### src/rtl/cfg_ram_wr_ctrl_if.sv
// rtl/cfg_ram_wr_ctrl_if.sv - host command stream and shared config RAM write bus
interface cfg_ram_wr_ctrl_if;
  logic        s_valid;
  logic        s_ready;
  logic [63:0] s_data;
  logic        s_last;
  logic [6:0]  addr_wr;
  logic [7:0]  sram_sel;
  logic        wr_en;
  logic [63:0] din;

  modport master (
    output s_valid, s_data, s_last,
    input  s_ready, addr_wr, sram_sel, wr_en, din
  );

  modport slave (
    input  s_valid, s_data, s_last,
    output s_ready, addr_wr, sram_sel, wr_en, din
  );
endinterface

### src/rtl/cfg_ram_wr_ctrl.sv
// rtl/cfg_ram_wr_ctrl.sv - decodes header+data bursts into the config RAM write bus
module cfg_ram_wr_ctrl #(
  parameter int NUM_GROUPS     = 4,
  parameter int RAMS_PER_GROUP = 9,
  parameter int MAX_DEPTH      = 128
) (
  input  logic               clk,
  input  logic               rst,
  cfg_ram_wr_ctrl_if.slave   bus,
  output logic               busy,
  output logic               done,
  output logic               err,
  output logic [15:0]        wr_count
);

  typedef enum logic [1:0] {
    ST_IDLE  = 2'd0,
    ST_DATA  = 2'd1,
    ST_DRAIN = 2'd2,
    ST_DONE  = 2'd3
  } state_t;

  state_t      state_q, state_d;
  logic [7:0]  sel_q, sel_d;
  logic [6:0]  addr_q, addr_d;
  logic [6:0]  rem_q, rem_d;
  logic        wr_en_q, wr_en_d;
  logic [63:0] din_q, din_d;
  logic [6:0]  addr_wr_q, addr_wr_d;
  logic [7:0]  sram_sel_q, sram_sel_d;
  logic        err_q, err_d;
  logic [15:0] wr_count_q, wr_count_d;

  logic        s_ready_int;
  logic        accept;
  logic [7:0]  hdr_magic;
  logic [7:0]  hdr_group;
  logic [3:0]  hdr_ram;
  logic [6:0]  hdr_start;
  logic [6:0]  hdr_len;
  logic [8:0]  hdr_end;
  logic [7:0]  hdr_sel;
  logic        hdr_bad;
  logic        unused_hdr_bits;

  assign hdr_magic = bus.s_data[63:56];
  assign hdr_group = bus.s_data[7:0];
  assign hdr_ram   = bus.s_data[11:8];
  assign hdr_start = bus.s_data[18:12];
  assign hdr_len   = bus.s_data[25:19];
  assign unused_hdr_bits = ^bus.s_data[55:26];

  // End address is formed in 9 bits so start+len cannot wrap past the depth check.
  assign hdr_end = {2'b00, hdr_start} + {2'b00, hdr_len} + 9'd1;
  assign hdr_sel = hdr_group * 8'(RAMS_PER_GROUP) + {4'd0, hdr_ram};
  assign hdr_bad = (hdr_magic != 8'hC5)
                || (hdr_group >= 8'(NUM_GROUPS))
                || (hdr_ram >= 4'(RAMS_PER_GROUP))
                || (hdr_end > 9'(MAX_DEPTH))
                || bus.s_last;

  // Ready is withheld while in reset so nothing is accepted in the reset cycle.
  assign s_ready_int = ~rst && (state_q != ST_DONE);
  assign accept      = bus.s_valid && s_ready_int;

  assign bus.s_ready  = s_ready_int;
  assign bus.wr_en    = wr_en_q && ~rst;
  assign bus.din      = din_q;
  assign bus.addr_wr  = addr_wr_q;
  assign bus.sram_sel = sram_sel_q;
  assign busy         = (state_q != ST_IDLE);
  assign done         = (state_q == ST_DONE);
  assign err          = err_q;
  assign wr_count     = wr_count_q;

  // Next-state and write-bus decode; the write is registered so it lands one cycle after acceptance.
  always_comb begin
    state_d    = state_q;
    sel_d      = sel_q;
    addr_d     = addr_q;
    rem_d      = rem_q;
    wr_en_d    = 1'b0;
    din_d      = din_q;
    addr_wr_d  = addr_wr_q;
    sram_sel_d = sram_sel_q;
    err_d      = err_q;
    wr_count_d = wr_count_q;

    case (state_q)
      ST_IDLE: begin
        if (accept) begin
          err_d = 1'b0;
          if (hdr_bad) begin
            err_d   = 1'b1;
            state_d = bus.s_last ? ST_IDLE : ST_DRAIN;
          end else begin
            sel_d   = hdr_sel;
            addr_d  = hdr_start;
            rem_d   = hdr_len;
            state_d = ST_DATA;
          end
        end
      end

      ST_DATA: begin
        if (accept) begin
          wr_en_d    = 1'b1;
          din_d      = bus.s_data;
          addr_wr_d  = addr_q;
          sram_sel_d = sel_q;
          addr_d     = addr_q + 7'd1;
          wr_count_d = wr_count_q + 16'd1;
          if (rem_q == 7'd0) begin
            if (bus.s_last) begin
              state_d = ST_DONE;
            end else begin
              err_d   = 1'b1;
              state_d = ST_DRAIN;
            end
          end else begin
            rem_d = rem_q - 7'd1;
            if (bus.s_last) begin
              err_d   = 1'b1;
              state_d = ST_IDLE;
            end
          end
        end
      end

      ST_DRAIN: begin
        if (accept && bus.s_last) begin
          state_d = ST_IDLE;
        end
      end

      ST_DONE: begin
        state_d = ST_IDLE;
      end

      default: begin
        state_d = ST_IDLE;
      end
    endcase
  end

  // State and output registers with synchronous reset.
  always_ff @(posedge clk) begin
    if (rst) begin
      state_q    <= ST_IDLE;
      sel_q      <= 8'd0;
      addr_q     <= 7'd0;
      rem_q      <= 7'd0;
      wr_en_q    <= 1'b0;
      din_q      <= 64'd0;
      addr_wr_q  <= 7'd0;
      sram_sel_q <= 8'd0;
      err_q      <= 1'b0;
      wr_count_q <= 16'd0;
    end else begin
      state_q    <= state_d;
      sel_q      <= sel_d;
      addr_q     <= addr_d;
      rem_q      <= rem_d;
      wr_en_q    <= wr_en_d;
      din_q      <= din_d;
      addr_wr_q  <= addr_wr_d;
      sram_sel_q <= sram_sel_d;
      err_q      <= err_d;
      wr_count_q <= wr_count_d;
    end
  end

endmodule

### src/flat_wrapper.sv
// flat-port wrapper written by rule: the top's interface ports become plain ports
module cfg_ram_wr_ctrl_flat 
#(
  parameter int NUM_GROUPS     = 4,
  parameter int RAMS_PER_GROUP = 9,
  parameter int MAX_DEPTH      = 128
)
  (clk, rst, busy, done, err, wr_count, bus_s_valid, bus_s_data, bus_s_last, bus_s_ready, bus_addr_wr, bus_sram_sel, bus_wr_en, bus_din);
  cfg_ram_wr_ctrl_if bus_i ();
  input  logic clk;
  input  logic rst;
  output logic busy;
  output logic done;
  output logic err;
  output logic [15:0] wr_count;
  input wire logic [$bits(bus_i.s_valid)-1:0] bus_s_valid;
  input wire logic [$bits(bus_i.s_data)-1:0] bus_s_data;
  input wire logic [$bits(bus_i.s_last)-1:0] bus_s_last;
  output wire logic [$bits(bus_i.s_ready)-1:0] bus_s_ready;
  output wire logic [$bits(bus_i.addr_wr)-1:0] bus_addr_wr;
  output wire logic [$bits(bus_i.sram_sel)-1:0] bus_sram_sel;
  output wire logic [$bits(bus_i.wr_en)-1:0] bus_wr_en;
  output wire logic [$bits(bus_i.din)-1:0] bus_din;
  assign bus_i.s_valid = bus_s_valid;
  assign bus_i.s_data = bus_s_data;
  assign bus_i.s_last = bus_s_last;
  assign bus_s_ready = bus_i.s_ready;
  assign bus_addr_wr = bus_i.addr_wr;
  assign bus_sram_sel = bus_i.sram_sel;
  assign bus_wr_en = bus_i.wr_en;
  assign bus_din = bus_i.din;
  cfg_ram_wr_ctrl #(.NUM_GROUPS(NUM_GROUPS), .RAMS_PER_GROUP(RAMS_PER_GROUP), .MAX_DEPTH(MAX_DEPTH)) u_core (.clk(clk), .rst(rst), .bus(bus_i), .busy(busy), .done(done), .err(err), .wr_count(wr_count));
endmodule
### config.mk
export PLATFORM = ihp-sg13g2
export DESIGN_NAME = cfg_ram_wr_ctrl_flat
export DESIGN_NICKNAME = d
export VERILOG_FILES = /design/src/rtl/cfg_ram_wr_ctrl_if.sv /design/src/rtl/cfg_ram_wr_ctrl.sv /design/src/flat_wrapper.sv
export SDC_FILE = /design/constraint.sdc
export NUM_CORES = 1
export LEC_CHECK = 0
export ABC_AREA = 1
export BUFFER_PORTS_ARGS = -buffer_cell sg13g2_buf_2
export CORE_MARGIN = 22
export CORE_UTILIZATION = 58
export CTS_BUF_LIST = sg13g2_buf_8
export DETAILED_ROUTE_END_ITERATION = 16
export PLACE_DENSITY = 0.88
export SYNTH_ARGS = -nofsm -noshare
export SYNTH_HDL_FRONTEND = slang
export SYNTH_SLANG_ARGS = --single-unit
### constraint.sdc
create_clock -name clk -period 2.15 [get_ports clk]
set_input_delay 0.3225 -clock clk [delete_from_list [all_inputs] [get_ports clk]]
set_output_delay 0.3225 -clock clk [all_outputs]
set_load 0.02 [all_outputs]
==> out/qor.txt, run 1 <==
Setup TNS Final: 0 ns
# placed instances: 961
Worst EP required: 2.32 ns
Hold Path Class: input port to flip-flop
Port bufs: 167
Starting DRC count in detailed routing: 325
TritonCTS buffer count: 49
Total track usage: 10.2%
Slowest-stage cell, CP: nand4_1
Worst Path Arrival: 1.84 ns
Drt first pass iters: 4
Startpoint Class: flip-flop
Mean routed wirelength per cell: 23.3 um
Hold buffer count at CTS: 0
Max-fanout violation count: 1
VDD IR max: 0.00584 V
Static leakage: 321 nW
Routed wl Metal4: 487 um
Initial Util: 58.6%
Die ar.: 31400 um2
Failing checks: max-fanout violations
Final min period: 1.67 ns
Crit Path Max Fanout: 6
Metal3 WL post-DR: 10000 um
Share of cells above drive strength 1: 22.0%
Crit end category: flip-flop
Clk buf depth: 3
Gate count after technology mapping: 658
Tap Count: 0
CTS tree: built
Yosys warns: 1
FF+latch count, synth: 121
Mean Syn Cell Area: 15.7 um2
Clock slew at reported path FFs: 0.02 ns
Tot Pwr: 5.95 mW
Synth cell types: 24
Area of the core: 17600 um2
Die Height: 177 um
Largest net degree at the start of global routing: 17
CTS sink cnt: 121
Slew margin rel.: 87.7%
First-pass GRT wire length: 36200 um
Via density: 5.28
Remaining global-route overflow: 0
# setup viols final: 0
H-tree lvl count: 5
Routed Antenna Nets: 0
Root buf cell: buf_8
Critical path class: flip-flop to flip-flop
Initial antenna violation count: 0
Non-filler instance count after layout: 1017
CP peak stage delay: 0.22 ns
Setup ws final: 0.483 ns
Tightest Pin Transition: 0.307 ns
DP Worst Slack: 0.273 ns
DRC: 0
Fin Hold WS: 0.201 ns
Pwr dens: 424 nW/um2
DP Wirelength: 18700 um
Num rows: 35
Vias: 5369
Area grow syn2layout: 35.9%
Final slew viol count: 0
WL Metal2: 13200 um
Die width: 177 um
Skew-Pair Late Insertion Delay: 0.30 ns
Final period util: 77.5%
Endpoints failing hold: 0
Gpl congestion: 0.579
Vias in the first global route: 5499
# Post-CTS Setup Buffers: 0
Most common cell after layout, fill and taps aside: buf_2
Peak Freq: 600 MHz
Layout Nets: 1080
Total inserted antenna cells: 0
Crit path cell chain: inv_1 -> nand2_1 -> nor2_2 -> nand4_1 -> nor3_2 -> nand4_1 -> nor3_2 -> nand3_1 -> nand2b_1 -> nor2b_1
RSZ-0062 raised after global routing: false
Status: complete, but fails checks
Mapped Area: 10300 um2
Max-cap check violation count: 0
Skew final: 0.00647 ns
# IOs: 168
Post-CTS Resized: 0
Sequential share of the synthesized area: 57.5%
Final WL: 23700 um
Most frequent cells in the layout: buf_2 (169), dfrbpq_1 (121), tiehi (121)
[worst max-delay path: cells and delay by family (launching register included)]
family	cells	cell delay (ns)
simple gates	9	1.28
buf+inv	1	0.06
flops	1	0.21
[sequential cells by signal, indices dropped and copies added, names as in the netlist]
signal               flops
u_core.wr_count         16
u_core.bus.sram_sel      8
u_core.err               1
u_core.wr_en_q           1
u_core.state_q           2
u_core.sel_q             8
u_core.addr_q            7
u_core.rem_q             7
u_core.bus.din          64
u_core.bus.addr_wr       7
[final timing paths]
path | from | to | slack (ns) | depth (start not counted)
worst min-delay path | bus_s_data[49] | u_core.bus.din[49] | 0.20 | 3
worst max-delay path | u_core.state_q[1] | u_core.wr_count[15] | 0.48 | 10
worst min register to register | u_core.sel_q[6] | u_core.sel_q[6] | 0.28 | 2
worst max register to register | u_core.state_q[1] | u_core.wr_count[15] | 0.48 | 10
[metal layers]
layer	track usage (%)	share of wire (%)
Metal2	26.8	56
Metal3	15.3	42
Metal4	0	2.1
Metal5	0	0
[cell usage after synthesis]
cell	n	share of area [%]
nor2_1	51	3.6
dfrbpq_1	121	57
nand2b_1	4	0.35
inv_8	1	0.18
o21ai_1	109	9.6
tiehi	1	0.070
nor4_1	3	0.32
nand3_1	91	8.0
a22oi_1	5	0.53
buf_1	33	2.3
buf_8	1	0.23
nor2_2	1	0.11
nand2_2	1	0.11
and2_1	6	0.53
nor3_2	2	0.32
nand2_1	38	2.7
a21o_1	1	0.12
nor3_1	31	2.7
xnor2_1	8	1.1
nand4_1	5	0.53
xor2_1	4	0.56
nor2b_1	10	0.88
inv_1	110	5.8
a21oi_1	21	1.8
[where the power goes]
part | switching, mW | internal, mW
logic | 0.221 | 0.124
registers | 0.0226 | 3.13
clock network | 0.780 | 1.67
[cells by family after synthesis]
logic type	after synthesis	share of synthesized area, %
simple gates	243	20.1
buf+inv	145	8.53
compound gates	136	12.1
flops	121	57.5
xor+xnor	12	1.69
other cells	1	0.0704
[per-stage QoR]
step | util [%] | cell area, um2
2_1_floorplan | - | 11200
3_3_place_gp | 72.9 | 12800
3_5_place_dp | 72.9 | 12800
4_1_cts | 79.6 | 14000
5_1_grt | 79.6 | 14000
6_report | 79.6 | 14000
[cell type report]
cell class	count	area (um2)
flip-flops and latches	121	5930
fillers	739	3580
multi-input cells	391	3500
repair buffers	217	1900
clock buffers	49	1160
tie cells	121	878
inverters	111	617
clock inverters	7	38.1
Power figures use the tool's default switching activity.
==> run 2, diff against run 1 <==
--- a/config.mk
+++ b/config.mk
@@ -8,10 +8,10 @@
 export ABC_AREA = 1
 export BUFFER_PORTS_ARGS = -buffer_cell sg13g2_buf_2
 export CORE_MARGIN = 22
-export CORE_UTILIZATION = 58
+export CORE_UTILIZATION = 49
 export CTS_BUF_LIST = sg13g2_buf_8
 export DETAILED_ROUTE_END_ITERATION = 16
-export PLACE_DENSITY = 0.88
+export PLACE_DENSITY = 0.79
 export SYNTH_ARGS = -nofsm -noshare
 export SYNTH_HDL_FRONTEND = slang
 export SYNTH_SLANG_ARGS = --single-unit
==> constraint.sdc (replaced) <==
create_clock -name clk -period 1.39 [get_ports clk]
set_input_delay 0.2085 -clock clk [delete_from_list [all_inputs] [get_ports clk]]
set_output_delay 0.2085 -clock clk [all_outputs]
set_load 0.02 [all_outputs]
==> run 2 against run 1 <==
Net effect: the run still ends with max-fanout violations unresolved; first-iteration DRC count shrank 37%; worst hold slack worse by 0.12 ns; final cell count grew 6.8%.
==> out/qor.txt, run 2 (synthesis results as in run 1) <==
Most common cell after layout, fill and taps aside: buf_2 (unchanged)
H-tree lvl count: 5 (unchanged)
Critical path class: flip-flop to flip-flop (unchanged)
Internal: 7.65 mW (was 4.92 mW)
Largest net degree at the start of global routing: 17 (unchanged)
Post-DP Area: 13300 um2 (was 12800 um2)
Fin area: 14600 um2 (was 14000 um2)
DRC: 0 (unchanged)
Die Height: 189 um (was 177 um)
Part of the power in registers: 52.8% (was 52.9%)
Tightest Pin Transition: 0.237 ns (was 0.307 ns)
Crit end category: flip-flop (unchanged)
Worst hold path cell count: 3 (unchanged)
CP delay by family, top: buffers and inverters (was simple AND/OR/NAND/NOR gates)
Worst EP required: 1.55 ns (was 2.32 ns)
Mean routed wirelength per cell: 22.5 um (was 23.3 um)
TritonCTS buffer count: 49 (unchanged)
CP peak stage delay: 0.18 ns (was 0.22 ns)
Drt first pass iters: 5 (was 4)
Skew final: 0.00488 ns (was 0.00647 ns)
Die ar.: 35700 um2 (was 31400 um2)
VDD IR max: 0.00779 V (was 0.00584 V)
Vias in the first global route: 5525 (was 5499)
Pwr dens: 630 nW/um2 (was 424 nW/um2)
Failing checks: max-fanout violations (unchanged)
Layout Nets: 1149 (was 1080)
Cell repeated most along the worst path: buf_1
Startpoint Class: flip-flop (unchanged)
Tot Pwr: 9.23 mW (was 5.95 mW)
Max-fanout violation count: 1 (unchanged)
Hold path start: bus_s_data[52] (was bus_s_data[49])
Endpoints failing hold: 0 (unchanged)
Clock share of power: 40.9% (was 41.2%)
Skew-Pair Late Insertion Delay: 0.30 ns (about the same)
Initial antenna violation count: 0 (unchanged)
Area grow syn2layout: 42.0% (was 35.9%)
Worst Path Arrival: 1.50 ns (was 1.84 ns)
Most frequent cells in the layout: buf_2 (181), tiehi (121), dfrbpq_1 (119) (was buf_2 (169), dfrbpq_1 (121), tiehi (121))
Share of cells above drive strength 1: 23.5% (was 22.0%)
Peak Freq: 750 MHz (was 600 MHz)
Root buf cell: buf_8 (unchanged)
Remaining global-route overflow: 0 (unchanged)
Hold Crit Endpoint: u_core.bus.din[52] (was u_core.bus.din[49])
Slew margin rel.: 90.5% (was 87.7%)
DP Wirelength: 19600 um (was 18700 um)
Fin Hold WS: 0.0813 ns (was 0.201 ns)
Final period util: 96.0% (was 77.5%)
Max-cap check violation count: 0 (unchanged)
Crit Path Max Fanout: 3 (was 6)
# IOs: 168 (unchanged)
Flop2flop setup slack: 0.06 ns (was 0.48 ns)
Sw Share: 17.1% (was 17.2%)
Clk buf depth: 3 (unchanged)
Die width: 189 um (was 177 um)
Num rows: 38 (was 35)
Port bufs: 167 (unchanged)
CTS sink cnt: 121 (unchanged)
Comb power frac: 6.3% (was 5.8%)
Via density: 5.01 (was 5.28)
Starting DRC count in detailed routing: 204 (was 325)
# setup viols final: 0 (unchanged)
Status: complete, but fails checks (unchanged)
Final WL: 24500 um (was 23700 um)
Worst R2R Path Depth: 15 (was 10)
RR Startpoint: u_core.wr_count[2] (was u_core.state_q[1])
Area of the core: 20800 um2 (was 17600 um2)
Tap Count: 0 (unchanged)
CTS tree: built (unchanged)
Final min period: 1.33 ns (was 1.67 ns)
Static leakage: 479 nW (was 321 nW)
Total inserted antenna cells: 0 (unchanged)
Initial Util: 49.5% (was 58.6%)
Reg-to-reg endpoint: u_core.wr_count[5] (was u_core.wr_count[15])
First-pass GRT wire length: 36800 um (was 36200 um)
Slowest-stage cell, CP: dfrbpq_1 (was nand4_1)
Final slew viol count: 0 (unchanged)
Hold Path Class: input port to flip-flop (unchanged)
Clock slew at reported path FFs: 0.03 ns (was 0.02 ns)
Routed Antenna Nets: 0 (unchanged)
Crit path buffers/inverters: 10 (was 1)
Vias: 5439 (was 5369)
Switch Pwr: 1.58 mW (was 1.02 mW)
Crit path cell chain: inv_1 -> nor3_2 -> buf_1 -> buf_1 -> buf_1 -> buf_1 -> buf_1 -> buf_1 -> buf_1 -> nand2_1 -> inv_1 -> nand2_1 -> inv_1 -> nor2_1 -> nor3_1 (was inv_1 -> nand2_1 -> nor2_2 -> nand4_1 -> nor3_2 -> nand4_1 -> nor3_2 -> nand3_1 -> nand2b_1 -> nor2b_1)
RSZ-0062 raised after global routing: true (was false)
Setup TNS Final: 0 ns (unchanged)
Largest register FFs: 64 (unchanged)
Total track usage: 9.08% (was 10.2%)
Gpl congestion: 0.573 (was 0.579)
## run 2: changes by cell type in the layout (fill, tap and decap cells not counted), sizes merged
cell and change:
buf +69
## run 2: worst max-delay path by stage
stage | startpoint | cells after the start | end
4_1_cts | u_core.state_q[1] | 10 | u_core.wr_count[15]
3_3_place_gp | bus_s_data[4] | 13 | u_core.sel_q[0]
6_report | u_core.wr_count[2] | 15 | u_core.wr_count[5]
3_5_place_dp | bus_s_data[4] | 13 | u_core.sel_q[3]
2_1_floorplan | rst | 11 | u_core.wr_count[15]
5_1_grt | u_core.wr_count[2] | 9 | u_core.wr_count[15]
## run 2: per-layer routing
layer	wire length, um	global-route usage (%)	vias up
Metal5	0	0	-
Metal4	690	0.175	0
Metal3	10600	14.4	106
Metal2	13200	22.7	2345
Metal1	-	-	2988
## run 2: through the flow
stage | setup slack (ns) | utilization [%] | instances
6_report | 0.0563 | 70.3 | 1086
3_5_place_dp | -0.101 | 63.9 | 1019
3_3_place_gp | -0.0828 | 63.9 | 1019
2_1_floorplan | -0.0701 | - | 778
4_1_cts | 0.0294 | 69.6 | 1075
5_1_grt | -0.0559 | 70.3 | 1086
## run 2: what timing repair did
action	CTS	global route
setup buffers	0	11
setup endpoints to repair	0	15
gates resized for setup	0	20
hold buffers	0	0
## run 2: worst reg2reg max path: cells and delay by family (launching register included)
kind                   cells  stage delay, ns
buffers and inverters     10            0.69
AND/OR/NAND/NOR            5            0.35
flip-flops                 1            0.18
## run 2: final cells by class
type,instances,area [um2]
repair buffers,286,2470
clock buffers,49,1160
multi-input cells,391,3540
clock inverters,7,38.1
flip-flops and latches,121,5930
tie cells,121,878
fillers,1016,6180
inverters,111,621
## run 2: power by group through the flow
stage / combinational, mW / clock [mW] / sequential [mW]
final: 0.582 / 3.78 / 4.87
after CTS: 0.563 / 3.82 / 4.87
after floorplan: 0.283 / 0 / 4.93
after global placement: 0.547 / 0 / 4.90
after global routing: 0.647 / 3.99 / 4.87
after detailed placement: 0.559 / 0 / 4.90
==> run 3, diff against run 2 <==
--- a/config.mk
+++ b/config.mk
@@ -7,10 +7,10 @@
 export LEC_CHECK = 0
 export ABC_AREA = 1
 export BUFFER_PORTS_ARGS = -buffer_cell sg13g2_buf_2
-export CORE_MARGIN = 22
 export CORE_UTILIZATION = 49
 export CTS_BUF_LIST = sg13g2_buf_8
 export DETAILED_ROUTE_END_ITERATION = 16
+export GPL_ROUTABILITY_DRIVEN = 1
 export PLACE_DENSITY = 0.79
 export SYNTH_ARGS = -nofsm -noshare
 export SYNTH_HDL_FRONTEND = slang
==> run 3 against run 2 <==
Net effect: the flow still finishes with violations (max-fanout violations); die area decreased by 9.3%; flip-flop and latch count is the same; sequential power barely moved; routed wire length decreased by 4.5%; critical path type unchanged; clock power about the same.
==> out/qor.txt, run 3 (synthesis results as in run 1) <==
Gpl congestion: 0.540 (was 0.573)
Max-fanout violation count: 1 (unchanged)
Clk buf depth: 3 (unchanged)
CP peak stage delay: 0.19 ns (was 0.18 ns)
Startpoint Class: flip-flop (unchanged)
TritonCTS buffer count: 49 (unchanged)
Routed Antenna Nets: 0 (unchanged)
Total inserted antenna cells: 0 (unchanged)
Post-DP Area: 13300 um2 (about the same)
Multi-input logic area: 3580 um2 (was 3540 um2)
Setup TNS Final: 0 ns (unchanged)
Starting DRC count in detailed routing: 252 (was 204)
Final period util: 98.4% (was 96.0%)
Comb power frac: 6.3% (about the same)
Remaining global-route overflow: 0 (unchanged)
Endpoints failing hold: 0 (unchanged)
Tot Pwr: 9.23 mW (about the same)
Crit path buffers/inverters: 1 (was 10)
Tightest Pin Transition: 0.232 ns (was 0.237 ns)
Largest net degree at the start of global routing: 17 (unchanged)
Register cell area after layout: 5930 um2 (unchanged)
Initial Util: 49.7% (was 49.5%)
Die Height: 180 um (was 189 um)
Die width: 180 um (was 189 um)
# IOs: 168 (unchanged)
Part of the power in registers: 52.8% (about the same)
Worst Path Arrival: 1.55 ns (was 1.50 ns)
RSZ-0062 raised after global routing: true (unchanged)
Fin Hold WS: 0.0832 ns (was 0.0813 ns)
CP delay by family, top: simple AND/OR/NAND/NOR gates (was buffers and inverters)
Root buf cell: buf_8 (unchanged)
Tap Count: 0 (unchanged)
Largest register FFs: 64 (unchanged)
# placed instances: 1019 (unchanged)
Vias: 5392 (was 5439)
Mean routed wirelength per cell: 21.6 um (was 22.5 um)
Slew margin rel.: 90.8% (was 90.5%)
# setup viols final: 0 (unchanged)
Failing checks: max-fanout violations (unchanged)
Total track usage: 9.64% (was 9.08%)
VDD IR max: 0.00952 V (was 0.00779 V)
Sw Share: 17.1% (about the same)
Switch Pwr: 1.58 mW (about the same)
Initial antenna violation count: 0 (unchanged)
Cell repeated most along the worst path: nor3_2 (was buf_1)
Port bufs: 167 (unchanged)
Crit path cell chain: nand2_2 -> nor3_2 -> nand4_1 -> nor3_2 -> nand4_1 -> nor3_2 -> nand3_1 -> buf_1 -> nand2_2 -> nor2_1 (was inv_1 -> nor3_2 -> buf_1 -> buf_1 -> buf_1 -> buf_1 -> buf_1 -> buf_1 -> buf_1 -> nand2_1 -> inv_1 -> nand2_1 -> inv_1 -> nor2_1 -> nor3_1)
Final slew viol count: 0 (unchanged)
Num rows: 38 (unchanged)
Fin area: 14600 um2 (about the same)
Max-cap check violation count: 0 (unchanged)
Hold buffer count at CTS: 0 (unchanged)
Non-filler instance count after layout: 1080 (was 1086)
Clock share of power: 40.9% (about the same)
Critical path class: flip-flop to flip-flop (unchanged)
Pwr dens: 630 nW/um2 (about the same)
Crit Path Max Fanout: 4 (was 3)
Final WL: 23400 um (was 24500 um)
H-tree lvl count: 5 (unchanged)
Clock slew at reported path FFs: 0.03 ns (about the same)
CTS sink cnt: 121 (unchanged)
Metal3 WL post-DR: 10100 um (was 10600 um)
Drt first pass iters: 4 (was 5)
Hold Path Class: input port to flip-flop (unchanged)
Worst EP required: 1.57 ns (was 1.55 ns)
Peak Freq: 731 MHz (was 750 MHz)
Most common cell after layout, fill and taps aside: buf_2 (unchanged)
WL Metal2: 12600 um (was 13200 um)
Vias in the first global route: 5559 (was 5525)
Slowest-stage cell, CP: dfrbpq_2 (was dfrbpq_1)
DP Wirelength: 18700 um (was 19600 um)
Area grow syn2layout: 42.0% (about the same)
Routed wl Metal4: 599 um (was 690 um)
Share of cells above drive strength 1: 24.5% (was 23.5%)
Layout Nets: 1143 (was 1149)
Status: complete, but fails checks (unchanged)
CTS tree: built (unchanged)
Skew final: 0.00571 ns (was 0.00488 ns)
Die ar.: 32400 um2 (was 35700 um2)
Crit end category: flip-flop (unchanged)
Area of the core: 20800 um2 (about the same)
Final min period: 1.37 ns (was 1.33 ns)
Skew-Pair Late Insertion Delay: 0.30 ns (about the same)
First-pass GRT wire length: 36200 um (was 36800 um)
Internal: 7.65 mW (about the same)
Filler cell count: 1010 (was 1016)
Via density: 4.99 (was 5.01)
Most frequent cells in the layout: buf_2 (180), tiehi (121), dfrbpq_1 (119) (was buf_2 (181), tiehi (121), dfrbpq_1 (119))
Static leakage: 475 nW (was 479 nW)
DRC: 0 (unchanged)
-- run 3: timing repair --
item	4_1_cts	5_1_grt
endpoints found under the setup margin	3	17
pin swaps	2	7
gates resized for setup	2	23
setup buffers	2	5
-- run 3: area by class of cell --
type	count	share of cell area [%]
sequential	121	40.5
timing repair buffer	280	16.6
inverter	111	4.26
clock inverter	7	0.260
tie	121	6.00
clock buffer	49	7.90
multi-input combinational	391	24.5
-- run 3: path summary, 6_finish.rpt --
kind,start,to,slack (ns),cells after the start
max,u_core.wr_count[1],u_core.wr_count[14],0.02,10
min,bus_s_data[49],u_core.bus.din[49],0.08,3
max reg2reg,u_core.wr_count[1],u_core.wr_count[14],0.02,10
min reg2reg,u_core.bus.din[2],u_core.bus.din[2],0.29,2
-- run 3: per-stage QoR --
stage	utilization, %	worst slack (ns)
after CTS	70.0	0.0124
final	70.5	0.0221
after global placement	64.1	-0.149
after detailed placement	64.1	-0.208
after global routing	70.5	-0.130
after floorplan	-	-0.0701
-- run 3: worst register-to-register path: cells and delay by family, from the launching register on --
family	cells	stage delay (ns)
buf+inv	1	0.10
simple gates	9	0.97
flops	1	0.19
-- run 3: power groups by stage --
stage,Combinational (mW),Sequential (mW),Clock (mW)
floorplan,0.283,4.93,0
global placement,0.547,4.90,0
detailed placement,0.556,4.90,0
CTS,0.560,4.87,3.81
global route,0.653,4.87,3.99
finish,0.581,4.87,3.78
-- run 3: routing by layer --
metal	GRT usage (%)	share of wire [%]
Metal2	24.6	54
Metal3	15.1	43
Metal4	0	2.6
Metal5	0	0
